<file path="config.mk">
export PLATFORM = ihp-sg13g2
export DESIGN_NAME = lvds_sample_packer
export DESIGN_NICKNAME = d
export VERILOG_FILES = /design/src/rtl/lvds_sample_packer.sv
export SDC_FILE = /design/constraint.sdc
export NUM_CORES = 1
export LEC_CHECK = 0
export ABC_CLOCK_PERIOD_IN_PS = 1500
export BUFFER_PORTS_ARGS = -buffer_cell sg13g2_buf_2
export CORE_UTILIZATION = 60
export DETAILED_ROUTE_END_ITERATION = 16
export PLACE_DENSITY = 0.91
export SLEW_MARGIN = 20
export SYNTH_ARGS = -nofsm -noshare
export SYNTH_HDL_FRONTEND = slang
export SYNTH_SLANG_ARGS = --single-unit
</file>
<file path="constraint.sdc">
create_clock -name Clock -period 1.5 [get_ports Clock]
set_clock_uncertainty 0.05 [all_clocks]
set_input_delay 0.3 -clock Clock [delete_from_list [all_inputs] [get_ports Clock]]
set_output_delay 0.3 -clock Clock [all_outputs]
set_load 0.005 [all_outputs]
</file>
<file path="src/rtl/lvds_sample_packer.sv">
`default_nettype none
//------------------------------------------------------------------------------
// Module   : lvds_sample_packer
// Purpose  : Packs strobed LVDS receiver samples into WORD_BYTES-wide words
//            with a byte-keep mask and end-of-frame flag, then buffers them
//            in a small valid/ready FIFO for the capture/readout logic.
// Options  : PACKER_MSB_FIRST_EN - when defined, the first sample of a word
//            lands in the top lane (keep bits mirror the lanes).
// Revision : 1.0 - initial release
//------------------------------------------------------------------------------
module lvds_sample_packer #(
  parameter int DATA_W     = 8,
  parameter int WORD_BYTES = 4,
  parameter int FIFO_DEPTH = 4
) (
  input  logic                         Clock,
  input  logic                         Reset_n,
  input  logic                         Enable,
  input  logic [DATA_W-1:0]            DataIN,
  input  logic                         StrobIN,
  output logic [DATA_W*WORD_BYTES-1:0] WordOUT,
  output logic [WORD_BYTES-1:0]        KeepOUT,
  output logic                         LastOUT,
  output logic                         ValidOUT,
  input  logic                         ReadyIN,
  output logic                         Overflow,
  input  logic                         ClearOvf,
  output logic                         Busy
);

  localparam int c_WORD_W = DATA_W * WORD_BYTES;
  localparam int c_LANE_W = (WORD_BYTES > 1) ? $clog2(WORD_BYTES) : 1;
  localparam int c_PTR_W  = $clog2(FIFO_DEPTH);
  localparam int c_CNT_W  = c_PTR_W + 1;

  localparam logic [c_LANE_W-1:0] c_LANE_LAST = c_LANE_W'(WORD_BYTES - 1);

  typedef enum logic [1:0] {
    S_IDLE    = 2'd0,
    S_ARMED   = 2'd1,
    S_CAPTURE = 2'd2
  } state_t;

  // Capture-side registers
  state_t                r_state, w_state_nxt;
  logic [c_LANE_W-1:0]   r_lane, w_lane_nxt;
  logic [c_WORD_W-1:0]   r_asm, w_asm_nxt;
  logic [WORD_BYTES-1:0] r_asm_keep, w_asm_keep_nxt;
  logic                  r_pend_vld, w_pend_vld_nxt;
  logic [c_WORD_W-1:0]   r_pend_word, w_pend_word_nxt;

  // Sample insertion into the word being assembled
  logic [c_LANE_W-1:0]   w_slot;
  logic [c_WORD_W-1:0]   w_ins_word;
  logic [WORD_BYTES-1:0] w_ins_keep;
  logic                  w_cap;

  // Push request toward the FIFO
  logic                  w_push;
  logic [c_WORD_W-1:0]   w_push_word;
  logic [WORD_BYTES-1:0] w_push_keep;
  logic                  w_push_last;

  // FIFO storage and control
  logic [c_WORD_W-1:0]   r_mem_word [FIFO_DEPTH];
  logic [WORD_BYTES-1:0] r_mem_keep [FIFO_DEPTH];
  logic                  r_mem_last [FIFO_DEPTH];
  logic [c_PTR_W-1:0]    r_wr_ptr, r_rd_ptr;
  logic [c_CNT_W-1:0]    r_count;
  logic                  r_ovf;
  logic                  w_nonempty, w_full, w_pop, w_accept, w_drop;

`ifdef PACKER_MSB_FIRST_EN
  assign w_slot = c_LANE_LAST - r_lane;
`else
  assign w_slot = r_lane;
`endif

  // Current word with DataIN dropped into the lane selected by the lane index
  always_comb begin
    w_ins_word = r_asm;
    w_ins_keep = r_asm_keep;
    for (int i = 0; i < WORD_BYTES; i++) begin
      if (w_slot == c_LANE_W'(i)) begin
        w_ins_word[i*DATA_W +: DATA_W] = DataIN;
        w_ins_keep[i]                  = 1'b1;
      end
    end
  end

  // Capture FSM next-state, lane assembly and FIFO push generation
  always_comb begin
    w_state_nxt     = r_state;
    w_lane_nxt      = r_lane;
    w_asm_nxt       = r_asm;
    w_asm_keep_nxt  = r_asm_keep;
    w_pend_vld_nxt  = r_pend_vld;
    w_pend_word_nxt = r_pend_word;
    w_cap           = 1'b0;
    w_push          = 1'b0;
    w_push_word     = '0;
    w_push_keep     = '0;
    w_push_last     = 1'b0;

    case (r_state)
      S_IDLE: begin
        // Only arm with the strobe low so a frame is never joined mid-way
        if (Enable && !StrobIN) begin
          w_state_nxt = S_ARMED;
        end
      end

      S_ARMED: begin
        if (!Enable) begin
          w_state_nxt = S_IDLE;
        end else if (StrobIN) begin
          w_cap       = 1'b1;
          w_state_nxt = S_CAPTURE;
        end
      end

      S_CAPTURE: begin
        if (Enable && StrobIN) begin
          // A full word waiting in pending leaves as soon as the next one starts
          if ((r_lane == '0) && r_pend_vld) begin
            w_push         = 1'b1;
            w_push_word    = r_pend_word;
            w_push_keep    = '1;
            w_push_last    = 1'b0;
            w_pend_vld_nxt = 1'b0;
          end
          w_cap = 1'b1;
        end else begin
          // Frame end (strobe low or capture disabled): flush whatever is held
          if (r_lane != '0) begin
            w_push      = 1'b1;
            w_push_word = r_asm;
            w_push_keep = r_asm_keep;
            w_push_last = 1'b1;
          end else if (r_pend_vld) begin
            w_push      = 1'b1;
            w_push_word = r_pend_word;
            w_push_keep = '1;
            w_push_last = 1'b1;
          end
          w_asm_nxt      = '0;
          w_asm_keep_nxt = '0;
          w_lane_nxt     = '0;
          w_pend_vld_nxt = 1'b0;
          w_state_nxt    = Enable ? S_ARMED : S_IDLE;
        end
      end

      default: begin
        w_state_nxt = S_IDLE;
      end
    endcase

    // Store the sample; a completed word moves to pending and the lanes restart
    if (w_cap) begin
      if (r_lane == c_LANE_LAST) begin
        w_pend_word_nxt = w_ins_word;
        w_pend_vld_nxt  = 1'b1;
        w_asm_nxt       = '0;
        w_asm_keep_nxt  = '0;
        w_lane_nxt      = '0;
      end else begin
        w_asm_nxt      = w_ins_word;
        w_asm_keep_nxt = w_ins_keep;
        w_lane_nxt     = r_lane + 1'b1;
      end
    end
  end

  // Capture state registers
  always_ff @(posedge Clock or negedge Reset_n) begin
    if (!Reset_n) begin
      r_state     <= S_IDLE;
      r_lane      <= '0;
      r_asm       <= '0;
      r_asm_keep  <= '0;
      r_pend_vld  <= 1'b0;
      r_pend_word <= '0;
    end else begin
      r_state     <= w_state_nxt;
      r_lane      <= w_lane_nxt;
      r_asm       <= w_asm_nxt;
      r_asm_keep  <= w_asm_keep_nxt;
      r_pend_vld  <= w_pend_vld_nxt;
      r_pend_word <= w_pend_word_nxt;
    end
  end

  assign w_nonempty = (r_count != '0);
  assign w_full     = (r_count == c_CNT_W'(FIFO_DEPTH));
  assign w_pop      = w_nonempty && ReadyIN;
  // A push into a full FIFO still fits when the head leaves in the same cycle
  assign w_accept   = w_push && (!w_full || w_pop);
  assign w_drop     = w_push && w_full && !w_pop;

  // FIFO storage; contents are only observed while the entry is counted
  always_ff @(posedge Clock) begin
    if (w_accept) begin
      r_mem_word[r_wr_ptr] <= w_push_word;
      r_mem_keep[r_wr_ptr] <= w_push_keep;
      r_mem_last[r_wr_ptr] <= w_push_last;
    end
  end

  // FIFO pointers, occupancy and sticky overflow flag
  always_ff @(posedge Clock or negedge Reset_n) begin
    if (!Reset_n) begin
      r_wr_ptr <= '0;
      r_rd_ptr <= '0;
      r_count  <= '0;
      r_ovf    <= 1'b0;
    end else begin
      if (w_accept) begin
        r_wr_ptr <= r_wr_ptr + 1'b1;
      end
      if (w_pop) begin
        r_rd_ptr <= r_rd_ptr + 1'b1;
      end
      if (w_accept && !w_pop) begin
        r_count <= r_count + 1'b1;
      end else if (!w_accept && w_pop) begin
        r_count <= r_count - 1'b1;
      end
      // A fresh drop outranks a clear in the same cycle
      if (w_drop) begin
        r_ovf <= 1'b1;
      end else if (ClearOvf) begin
        r_ovf <= 1'b0;
      end
    end
  end

  assign ValidOUT = w_nonempty;
  assign WordOUT  = w_nonempty ? r_mem_word[r_rd_ptr] : '0;
  assign KeepOUT  = w_nonempty ? r_mem_keep[r_rd_ptr] : '0;
  assign LastOUT  = w_nonempty ? r_mem_last[r_rd_ptr] : 1'b0;
  assign Overflow = r_ovf;
  assign Busy     = (r_state != S_IDLE) || w_nonempty;

endmodule
`default_nettype wire

</file>
Yosys cells after proc, flatten, opt, wreduce, memory -nomap -nowiden --
Memories as Yosys holds them, arrays and structs flattened. Index checks and enable logic that the tools add are counted. W data, S select, Z words.
Word-level totals: bits in read-only memories 0, memory bits (writable) 148, latch bits 0, output and inout port bits 40, flip-flop bits (word level) 81, logic and storage cells 125, input bits 14, memories kept 3
Memories:
- r_mem_word | words 4, bits a word 32, read ports 1, clocked after memory_dff 0, wr ports 1, line 65 | logic [c_WORD_W-1:0] r_mem_word [FIFO_DEPTH];
- r_mem_keep | words 4, bits a word 4, read ports 1, clocked after memory_dff 0, wr ports 1, line 66 | logic [WORD_BYTES-1:0] r_mem_keep [FIFO_DEPTH];
- r_mem_last | words 4, bits a word 1, read ports 1, clocked after memory_dff 0, wr ports 1, line 67 | logic r_mem_last [FIFO_DEPTH];
Cells by class: $mul 0, muxes and demuxes 60, bitwise operators 0, shifts and indexed selects 0, $lt $le $gt $ge 0, reduce and logical (&&, ||, !) cells 30, eq/ne operators 14, div/mod/pow operators 0, $add $sub $neg 5
Operators by type and width (number):
- $mux W32 | 10
- $mux W4 | 10
- $mux W8 | 4
- $mux W1 | 24
- $mux W2 | 8
- $reduce_and A3 Y1 | 5
- $reduce_bool A2 Y1 | 5
- $logic_and A1 B1 Y1 | 9
- $ne A3 B1 Y1 const B | 3
- $add A2 B1 Y2 const B | 3
- $eq A2 B2 Y1 const B | 3
- $mux W3 | 2
- $ne A2 B2 Y1 const B | 3
- $pmux W2 S3 | 1
- $eq A2 B1 Y1 const B | 2
- $logic_not A1 Y1 | 4
- $logic_not A2 Y1 | 2
- $reduce_and A2 Y1 | 2
- $add A3 B1 Y3 const B | 1
- $eq A3 B3 Y1 const B | 1
- $ne A3 B3 Y1 const B | 1
- $reduce_bool A3 Y1 | 1
- $sub A3 B1 Y3 const B | 1
- $logic_or A1 B1 Y1 | 2
- 2 further kinds | 2

Depth between registers and ports, before layout --
Gate-level depths: netlist of the first run.
depth in word-level cells 10, gate-level depth with buffers 8, gate-level depth less buffers 4

Worst setup path before layout of the first run --
Ideal clock, no wire load.
path kind flip-flop to output port, start register r_rd_ptr[0], end output KeepOUT[0], stages on the path, launching flop included 6, arrival time 1.015 ns, setup slack 0.135 ns, required time 1.150 ns, path buffers 3, cells stage by stage dfrbpq_1 > buf_1 > buf_2 > buf_2 > mux4_1 > nor2b_1
On the way: longest elaborated chain between the ends 2
Ends and longest elaborated chain:
- start, declared | line 68 | logic [c_PTR_W-1:0] r_wr_ptr, r_rd_ptr;
- start signal, assigned | line 222 | r_rd_ptr <= r_rd_ptr + 1'b1;
- $mem_v2 Z4 W4
- $mux W4 | line 240 | assign KeepOUT = w_nonempty ? r_mem_keep[r_rd_ptr] : '0;
- end, declared | line 22 | output logic [WORD_BYTES-1:0] KeepOUT,
Every way passes these cells.

Worst setup path after layout of the first run --
start register r_rd_ptr[0], end output WordOUT[4]
On the way: longest elaborated chain between the ends 2
Ends and longest elaborated chain:
- $mem_v2 Z4 W32
- $mux W32 | line 239 | assign WordOUT = w_nonempty ? r_mem_word[r_rd_ptr] : '0;
- end, declared | line 21 | output logic [DATA_W*WORD_BYTES-1:0] WordOUT,
Every way passes these cells.

==> impl_metrics.csv, run 1 <==
group,metric,value,unit
status,status,"complete, but fails checks",
status,violations,"setup timing",
timing,min_period,1.50,ns
synth,synth_top_area_share,57.9,%
timing,rsz0062_at_grt,"yes",
synth,ys_top_cells_by_count,"dfrbpq_1 (228), mux2_1 (172), o21ai_1 (75)",
clock_network,clock-sinks,228,
clock_network,cts_tree,"built",
route,metal2Wirelength,21.2,mm
route,via_per_inst,6.96,
setup_path,cp_max_fo,8,
timing,holdWs,0.102,ns
layout,n_fill_cell,1079,
setup_path,cp.depth,5,
timing,finalCritPeriodShare,100,%
clock_network,numCtsBuffers,38,
synth,synthCells,830,
route,drtPass1Iterations,5,
floorplan,taps,0,
setup_path,r2r_cells,6,
timing,fin_ws,-0.00303,ns
setup_path,start_kind,"flip-flop",
layout,finalNetCount,1173,
setup_path,crit_required,1.15,ns
route,wl_metal4,3.64,mm
layout,diodes,0,
global_route,grt_pass1_wl,59.6,mm
synth,ys_seq_elements,228,
floorplan,dieArea,46000,sq um
job,maxCapViolCount,0,
floorplan,die_w,214,um
timing,finalSetupViolations,1,
clock_network,clockRootBuffer,"buf_8",
floorplan,core_area,31800,sq um
timing,hold_viol,0,
pwr,power.total,17600,uW
layout,drive_gt1_share,18.5,%
layout,seqCellArea,11200,sq um
global_route,grt_pass1_vias,8086,
floorplan,num_rows,47,
placed_design,dp_slack,-0.0862,ns
route,ant_nets,0,
synth,ys.warnings.count,1,
clock_network,clockBufferDepth,3,
setup_path,path_class,"reg -> out",
route,wl_per_cell,35.6,um
layout,multi_input_area,7370,sq um
route,drc,0,
hold_path,holdPathStages,2,
synth,yosys.area.top_type,"dfrbpq_1",
global_route,antenna_found_initial,0,
pwr,p_leak,0.711,uW
timing,relSlewSlack,84.9,%
route,wl,41.3,mm
hold_path,holdPathEnd,"Overflow$_DFFE_PN0P_",
setup_path,crit-reg2reg-launch,"r_count[1]$_DFFE_PN0P_",
setup_path,cp_slowest_stage_delay,0.21,ns
setup_path,r2r_slack,0.02,ns
global_route,grt_overflow_total,0,
setup_path,crit_top_cell,"buf_16",
synth,ys_top_cells_by_area,"dfrbpq_1 (58%), mux2_1 (16%), mux4_1 (7.3%)",
floorplan,start_util,60.7,%
pwr,ir_drop,0.00555,V
placed_design,place.gp.congestion,0.479,
hold_path,min_from,"ClearOvf",
placed_design,dp_hpwl,25.5,mm
setup_path,arrival,1.15,ns
setup_path,path_delay_family,"buffers and inverters",
global_route,grt_max_degree,9,
pwr,p_per_area,734,nW/um^2
setup_path,r2r-end,"r_mem_word[1][21]$_DFFE_PP_",
clock_network,holdBufCountCts,0,
global_route,grt_usage,11.3,%
setup_path,worstPathCellList,"buf_16 > buf_16 > mux4_1 > nor2b_2 > buf_2",
route,drtIter0Drc,645,
timing,drv_fanout,0,
clock_network,clk_pin_slew,0.03,ns
setup_path,critPathBufInv,3,
synth,netlist-cell-type-count,34,
synth,synth-seq-area-share,57.9,%
synth,avgSynthCellArea,23.3,sq um
layout,area_growth,24.1,%
route,route.metal3.wl,16.5,mm
timing,max_freq,0.665,GHz
floorplan,die_y,214,um
clock_network,cts.htree.levels,3,
setup_path,end_kind,"output pin",
clock_network,clk_latency,0.30,ns
timing,slew_violations,0,
placed_design,io_buffers,53,
setup_path,cp_slowest_cell,"mux4_1",
route,via_count,8079,
layout,post-route-util,75.3,%
hold_path,hold_path.class,"in -> reg",
floorplan,ioPinCount,54,
synth,synth_area,19300,sq um
synth,yosysMostFrequentCell,"dfrbpq_1",
synth,yosys_most_used_dff,"dfrbpq_1",
timing,worst_pin_slew,0.378,ns
==> worst reg2reg max path: cells and delay by family (launching register included) <==
| kind | cells | stage delay, ns |
|---|---|---|
| and+or+nand+nor | 2 | 0.60 |
| buffers and inverters | 3 | 0.34 |
| DFF | 1 | 0.19 |
| muxes | 1 | 0.18 |
==> state kept, by name (all words and copies together), names as in the netlist <==
register and count:
r_mem_word 128, r_asm 32, r_pend_word 32, r_mem_keep 16, r_mem_last 4, r_asm_keep 3
r_count 3, r_lane 2, r_rd_ptr 2, r_state 2, r_wr_ptr 2, Overflow 1
r_pend_vld 1
==> worst max-delay path by stage <==
stage / start / endpoint / slack (ns)
2_1_floorplan: r_rd_ptr[0]$_DFFE_PN0P_ / KeepOUT[0] / 0.13
3_3_place_gp: StrobIN / r_mem_word[1][12]$_DFFE_PP_ / 0.007
3_5_place_dp: StrobIN / r_mem_word[3][9]$_DFFE_PP_ / -0.09
4_1_cts: r_lane[1]$_DFFE_PN0P_ / r_mem_word[3][9]$_DFFE_PP_ / -0.05
5_1_grt: r_pend_vld$_DFF_PN0_ / r_mem_word[0][16]$_DFFE_PP_ / -0.08
6_report: r_rd_ptr[0]$_DFFE_PN0P_ / WordOUT[4] / -0.003
==> cell families after synthesis <==
family / share of synthesized area [%]
DFF: 57.9
and+or+nand+nor: 8.63
xor gates and xnor gates: 0.526
AOI/OAI and AO/OA: 4.89
muxes: 23.5
buffers and inverters: 4.59
other: 0.0376
==> per-stage QoR <==
stage | std cells | cell area, sq um | TNS (ns)
detailed placement | 1103 | 21600 | -3.57
finish | 1161 | 24000 | -0.00303
CTS | 1150 | 23600 | -1.94
floorplan | 977 | 20400 | 0
global route | 1161 | 24000 | -1.14
global placement | 1103 | 21600 | 0
==> timing repair <==
item | 4_1_cts | 5_1_grt
endpoints found under the hold margin | 0 | 0
setup buffers | 5 | 11
gates resized for setup | 30 | 54
pin swaps | 1 | 10
setup endpoints to repair | 134 | 216
==> report_power, final <==
group | switching, uW | total (uW) | internal [uW]
clock | 1870 | 5410 | 3540
sequential | 178 | 8920 | 8740
combinational | 1400 | 3260 | 1860
==> layout make-up <==
| type | instances | area share (%) |
|---|---|---|
| flip-flops and latches | 228 | 46.7 |
| multi-input cells | 494 | 30.7 |
| repair buffers | 208 | 10.2 |
| inverters | 41 | 0.954 |
| clock buffers | 41 | 6.94 |
| tie cells | 148 | 4.48 |
| clock inverters | 1 | 0.0454 |
==> per-layer routing <==
metal	GRT usage [%]	vias up	part of all wire, %
Metal5	0	-	0.14
Metal1	-	3711	-
Metal4	1.14	12	8.8
Metal2	29.0	3847	51
Metal3	16.3	509	40
==> placed cells by master, fill, tap and decap left out, types with 2 or more instances in the layout <==
master,Yosys,final
dfrbpq_1,228,221
mux2_1,172,172
tiehi,1,148
buf_2,16,92
o21ai_1,75,75
buf_1,35,72
nand2_1,47,46
inv_1,41,40
buf_16,0,38
mux4_1,37,37
buf_8,5,37
nand4_1,33,33
nor2b_1,37,23
nor2b_2,1,15
a21oi_1,11,11
buf_4,10,10
and2_1,9,9
nor3_1,10,7
dfrbpq_2,0,7
a21o_1,6,6
nand3_1,6,6
or2_1,6,6
nor4_2,2,6
nor2_1,7,6
nor4_1,9,5
nor3_2,1,4
xnor2_1,4,4
nand2b_1,4,4
a22oi_1,4,4
xor2_1,3,3
inv_4,0,2
nand3b_1,2,2
and3_1,2,2
a221oi_1,2,2
Power figures use the tool's default switching activity.
==> run 2, diff against run 1 <==
--- a/config.mk
+++ b/config.mk
@@ -7,6 +7,7 @@
 export LEC_CHECK = 0
 export ABC_CLOCK_PERIOD_IN_PS = 1500
 export BUFFER_PORTS_ARGS = -buffer_cell sg13g2_buf_2
+export CORE_MARGIN = 25
 export CORE_UTILIZATION = 60
 export DETAILED_ROUTE_END_ITERATION = 16
 export PLACE_DENSITY = 0.91
==> impl_metrics.csv, run 2 (synthesized netlist as in run 1, its figures left out) <==
group,metric,value,unit
layout,final_common_cell,"dfrbpq_1",
pwr,p_per_area,725,nW/um^2
timing,relSlewSlack,86.4,%
route,wl,40.1,mm
global_route,grt_usage,9.67,%
layout,seqCellArea,11200,sq um
layout,post-route-util,75.5,%
layout,multi_input_area,7300,sq um
status,violations,"setup timing",
setup_path,arrival,1.64,ns
setup_path,end_kind,"flip-flop",
timing,min_period,1.52,ns
floorplan,core_area,31700,sq um
floorplan,die_w,229,um
setup_path,cp_max_fo,7,
route,ant_nets,0,
timing,finalSetupViolations,6,
floorplan,dieArea,52600,sq um
timing,fin_ws,-0.0172,ns
layout,top_register,"r_mem_word",
pwr,ir_drop,0.00825,V
layout,drive_gt1_share,18.3,%
setup_path,cp-startpoint,"r_state[1]$_DFFE_PN0P_",
timing,rsz0062_at_grt,"yes",
placed_design,io_buffers,53,
pwr,p_leak,0.710,uW
global_route,antenna_found_initial,0,
route,via_per_inst,6.79,
floorplan,taps,0,
layout,n_fill_cell,1057,
floorplan,num_rows,47,
job,maxCapViolCount,0,
layout,diodes,0,
floorplan,die_y,229,um
global_route,grt_overflow_total,0,
timing,hold_viol,0,
status,status,"complete, but fails checks",
setup_path,crit_required,1.62,ns
setup_path,start_kind,"flip-flop",
clock_network,clk_pin_slew,0.02,ns
timing,tns,-0.0568,ns
hold_path,hold_path.class,"in -> reg",
clock_network,clockBufferDepth,3,
layout,top_regs,"r_mem_word x128, r_asm x32, r_pend_word x32",
clock_network,clock-sinks,228,
layout,finalNetCount,1177,
layout,largest_reg_flops,128,
timing,worst_pin_slew,0.341,ns
hold_path,min_from,"ClearOvf",
setup_path,path_class,"reg -> reg",
timing,slew_violations,0,
placed_design,dp_hpwl,26.0,mm
route,drtPass1Iterations,5,
route,metal2Wirelength,21.6,mm
clock_network,clockRootBuffer,"buf_8",
layout,area_growth,24.1,%
clock_network,cts_tree,"built",
clock_network,clk_latency,0.30,ns
global_route,grt_pass1_vias,7828,
timing,finalCritPeriodShare,101,%
floorplan,ioPinCount,54,
route,wl_per_cell,34.5,um
route,drc,0,
global_route,grt_pass1_wl,58.3,mm
route,via_count,7912,
setup_path,crit-reg2reg-launch,"r_state[1]$_DFFE_PN0P_",
timing,drv_fanout,0,
placed_design,dp_slack,-0.175,ns
clock_network,cts.htree.levels,3,
placed_design,place.gp.congestion,0.509,
layout,layout_common_cells,"dfrbpq_1 (226), mux2_1 (172), tiehi (148)",
route,drtIter0Drc,607,
timing,max_freq,0.659,GHz
route,wl_metal4,2.92,mm
global_route,grt_max_degree,9,
route,route.metal3.wl,15.6,mm
floorplan,start_util,60.8,%
clock_network,numCtsBuffers,38,
[run 2: cell count changes in the layout (fill, tap and decap cells not counted), moves of 3 or more]
cell	before	now
buf_16	38	35
dfrbpq_1	221	226
nor2b_2	15	6
dfrbpq_2	7	2
buf_1	72	58
buf_8	37	42
nor2b_1	23	32
buf_4	10	20
buf_2	92	98
[run 2: power by group]
group / internal (uW) / switching (uW)
sequential: 8730 / 175
clock: 3540 / 1830
combinational: 1780 / 1300
[run 2: critical path: stages (launching register included)]
cell,delay [ns]
dfrbpq_1,0.22
nor2b_2,0.16
o21ai_1,0.09
buf_4,0.11
nor4_2,0.24
buf_4,0.21
buf_1,0.14
mux2_1,0.19
[run 2: cell type report]
type	count	share of cell area (%)
flip-flops and latches	228	46.6
multi-input cells	494	30.5
repair buffers	212	10.5
clock buffers	41	6.94
tie cells	148	4.48
inverters	41	0.932
clock inverters	1	0.0454
[run 2: path summary, 6_finish.rpt]
check / to / slack (ns) / cells after the start
worst max-delay path: r_mem_last[0]$_DFFE_PP_ / -0.02 / 7
worst min-delay path: Overflow$_DFFE_PN0P_ / 0.11 / 2
worst max register to register: r_mem_last[0]$_DFFE_PP_ / -0.02 / 7
worst min register to register: r_asm[27]$_DFFE_PN0P_ / 0.22 / 1
max in group asynchronous: r_pend_word[10]$_DFFE_PN0P_ / 0.73 / 3
min in group asynchronous: Overflow$_DFFE_PN0P_ / 0.21 / 1
[run 2: timing repair]
| action | in CTS | in global routing |
|---|---|---|
| setup endpoints to repair | 83 | 196 |
| setup buffers | 1 | 9 |
| hold buffers | 0 | 0 |
| resized for setup | 23 | 35 |
| hold endpoints to repair | 0 | 0 |
| pin swaps | 0 | 9 |
[run 2: layer usage]
metal	GRT usage, %	vias up	part of all wire, %
Metal5	0	-	0.21
Metal4	0.371	17	7.3
Metal3	13.3	447	39
Metal2	26.4	3734	54
Metal1	-	3714	-
[run 2: metrics by stage]
step	cells	hold WS, ns	cell area (sq um)	power, uW
CTS	1156	0.0949	23700	17100
detailed placement	1113	0.216	21800	11600
global route	1165	0.0899	24000	17700
finish	1165	0.106	24000	17400
global placement	1113	0.214	21800	11500
floorplan	977	0.205	20400	10900
==> run 3, diff against run 2 <==
--- a/config.mk
+++ b/config.mk
@@ -10,8 +10,10 @@
 export CORE_MARGIN = 25
 export CORE_UTILIZATION = 60
 export DETAILED_ROUTE_END_ITERATION = 16
+export GPL_TIMING_DRIVEN = 0
 export PLACE_DENSITY = 0.91
 export SLEW_MARGIN = 20
 export SYNTH_ARGS = -nofsm -noshare
 export SYNTH_HDL_FRONTEND = slang
 export SYNTH_SLANG_ARGS = --single-unit
+export TNS_END_PERCENT = 10
==> impl_metrics.csv, run 3 (synthesized netlist as in run 1, its figures left out) <==
group,metric,value,unit
route,route.metal3.wl,20.3,mm
floorplan,num_rows,47,
timing,max_freq,0.604,GHz
hold_path,holdPathEnd,"Overflow$_DFFE_PN0P_",
timing,tns,-10.27,ns
route,ant_nets,0,
clock_network,clockRootBuffer,"buf_8",
layout,drive_gt1_share,22.9,%
hold_path,hold_path.class,"in -> reg",
floorplan,die_w,229,um
route,via_count,9243,
layout,diodes,0,
global_route,grt_max_degree,9,
setup_path,r2r-end,"r_mem_word[1][23]$_DFFE_PP_",
global_route,grt_usage,12.0,%
clock_network,cts.htree.levels,3,
route,drtIter0Drc,1109,
timing,relSlewSlack,86.4,%
layout,finalNetCount,1227,
global_route,grt_pass1_wl,70.0,mm
hold_path,min_from,"ClearOvf",
layout,top_regs,"r_mem_word x128, r_asm x32, r_pend_word x32",
setup_path,start_kind,"flip-flop",
route,wl_per_cell,45.1,um
layout,top_register,"r_mem_word",
setup_path,r2r_slack,-0.14,ns
layout,instances_no_fill,1215,
timing,fin_ws,-0.155,ns
floorplan,ioPinCount,54,
timing,slew_violations,0,
pwr,p_leak,0.663,uW
global_route,antenna_found_initial,0,
route,via_per_inst,7.61,
timing,hold_viol,0,
clock_network,holdBufCountCts,0,
route,wl_metal4,7.87,mm
timing,finalCritPeriodShare,110,%
floorplan,taps,0,
hold_path,holdPathStages,2,
setup_path,arrival,1.31,ns
route,drtPass1Iterations,5,
timing,min_period,1.66,ns
global_route,grt_overflow_total,0,
layout,largest_reg_flops,128,
timing,rsz0062_at_grt,"yes",
clock_network,clockBufferDepth,3,
global_route,grt_pass1_vias,8566,
pwr,p_per_area,723,nW/um^2
timing,finalSetupViolations,166,
setup_path,crit_required,1.15,ns
placed_design,io_buffers,53,
timing,drv_fanout,0,
clock_network,clock-sinks,228,
status,violations,"setup timing",
floorplan,dieArea,52600,sq um
route,metal2Wirelength,26.4,mm
placed_design,dp_hpwl,27.8,mm
route,drc,0,
route,wl,54.8,mm
timing,worst_pin_slew,0.341,ns
pwr,power.total,18600,uW
floorplan,core_area,31700,sq um
status,status,"complete, but fails checks",
clock_network,numCtsBuffers,38,
setup_path,cp_max_fo,3,
clock_network,clk_pin_slew,0.03,ns
setup_path,crit-reg2reg-launch,"r_lane[1]$_DFFE_PN0P_",
layout,layout_common_cells,"dfrbpq_1 (221), mux2_1 (172), tiehi (148)",
setup_path,r2r_cells,9,
placed_design,place.gp.congestion,0.502,
layout,area_growth,33.2,%
layout,n_fill_cell,872,
floorplan,start_util,60.8,%
pwr,ir_drop,0.0143,V
setup_path,end_kind,"output pin",
placed_design,placed_cells,1104,
layout,final_common_cell,"dfrbpq_1",
job,maxCapViolCount,0,
timing,holdWs,0.0875,ns
setup_path,path_class,"reg -> out",
clock_network,cts_tree,"built",
clock_network,clk_latency,0.30,ns
floorplan,die_y,229,um
-- run 3: area by class of cell --
| type | count | area, sq um | share of cell area [%] |
|---|---|---|---|
| flip-flops and latches | 228 | 11200 | 43.5 |
| multi-input cells | 494 | 7370 | 28.7 |
| repair buffers | 201 | 3010 | 11.7 |
| clock buffers | 41 | 1660 | 6.47 |
| plain buffers | 61 | 1180 | 4.58 |
| tie cells | 148 | 1070 | 4.18 |
| inverters | 41 | 225 | 0.875 |
| clock inverters | 1 | 10.9 | 0.0423 |
-- run 3: what timing repair did --
action | CTS | global route
endpoints found under the setup margin | 238 | 245
hold endpoints to repair | 0 | 0
pin swaps | 32 | 18
setup buffers | 42 | 32
resized for setup | 182 | 114
-- run 3: report_power, final --
group	total [uW]	internal [uW]	switching, uW
registers	8970	8740	232
clock network	5510	3540	1970
logic	4100	2450	1650
total	18600	14700	3850
-- run 3: worst max path at each step --
stage / from / slack (ns) / cells after the start / end
after CTS: r_rd_ptr[0]$_DFFE_PN0P_ / -0.05 / 5 / WordOUT[6]
final: r_rd_ptr[0]$_DFFE_PN0P_ / -0.16 / 6 / WordOUT[26]
after detailed placement: Enable / -1.03 / 11 / r_mem_word[1][2]$_DFFE_PP_
after global routing: r_rd_ptr[0]$_DFFE_PN0P_ / -0.20 / 6 / WordOUT[26]
after global placement: StrobIN / -0.14 / 7 / r_mem_word[2][1]$_DFFE_PP_
after floorplan: r_rd_ptr[0]$_DFFE_PN0P_ / 0.13 / 5 / KeepOUT[0]
-- run 3: worst max-delay path, cell delays in order, from the launching register on --
cell	delay, ns
dfrbpq_2	0.24
buf_8	0.12
buf_16	0.08
buf_2	0.09
mux4_1	0.21
nor2b_1	0.16
buf_2	0.11
-- run 3: metrics by stage --
stage / utilization (%) / instance area [sq um] / worst slack (ns)
3_3_place_gp: 65.7 / 20900 / -0.141
6_report: 81.1 / 25700 / -0.155
4_1_cts: 77.4 / 24600 / -0.0466
5_1_grt: 81.1 / 25700 / -0.203
3_5_place_dp: 67.4 / 21400 / -1.03
2_1_floorplan: - / 20400 / 0.135
-- run 3: layer usage --
layer	track usage [%]	up-vias	share of wire (%)
Metal2	31.8	4548	48
Metal4	2.22	22	14
Metal1	-	3821	-
Metal5	0.0938	-	0.50
Metal3	16.0	852	37
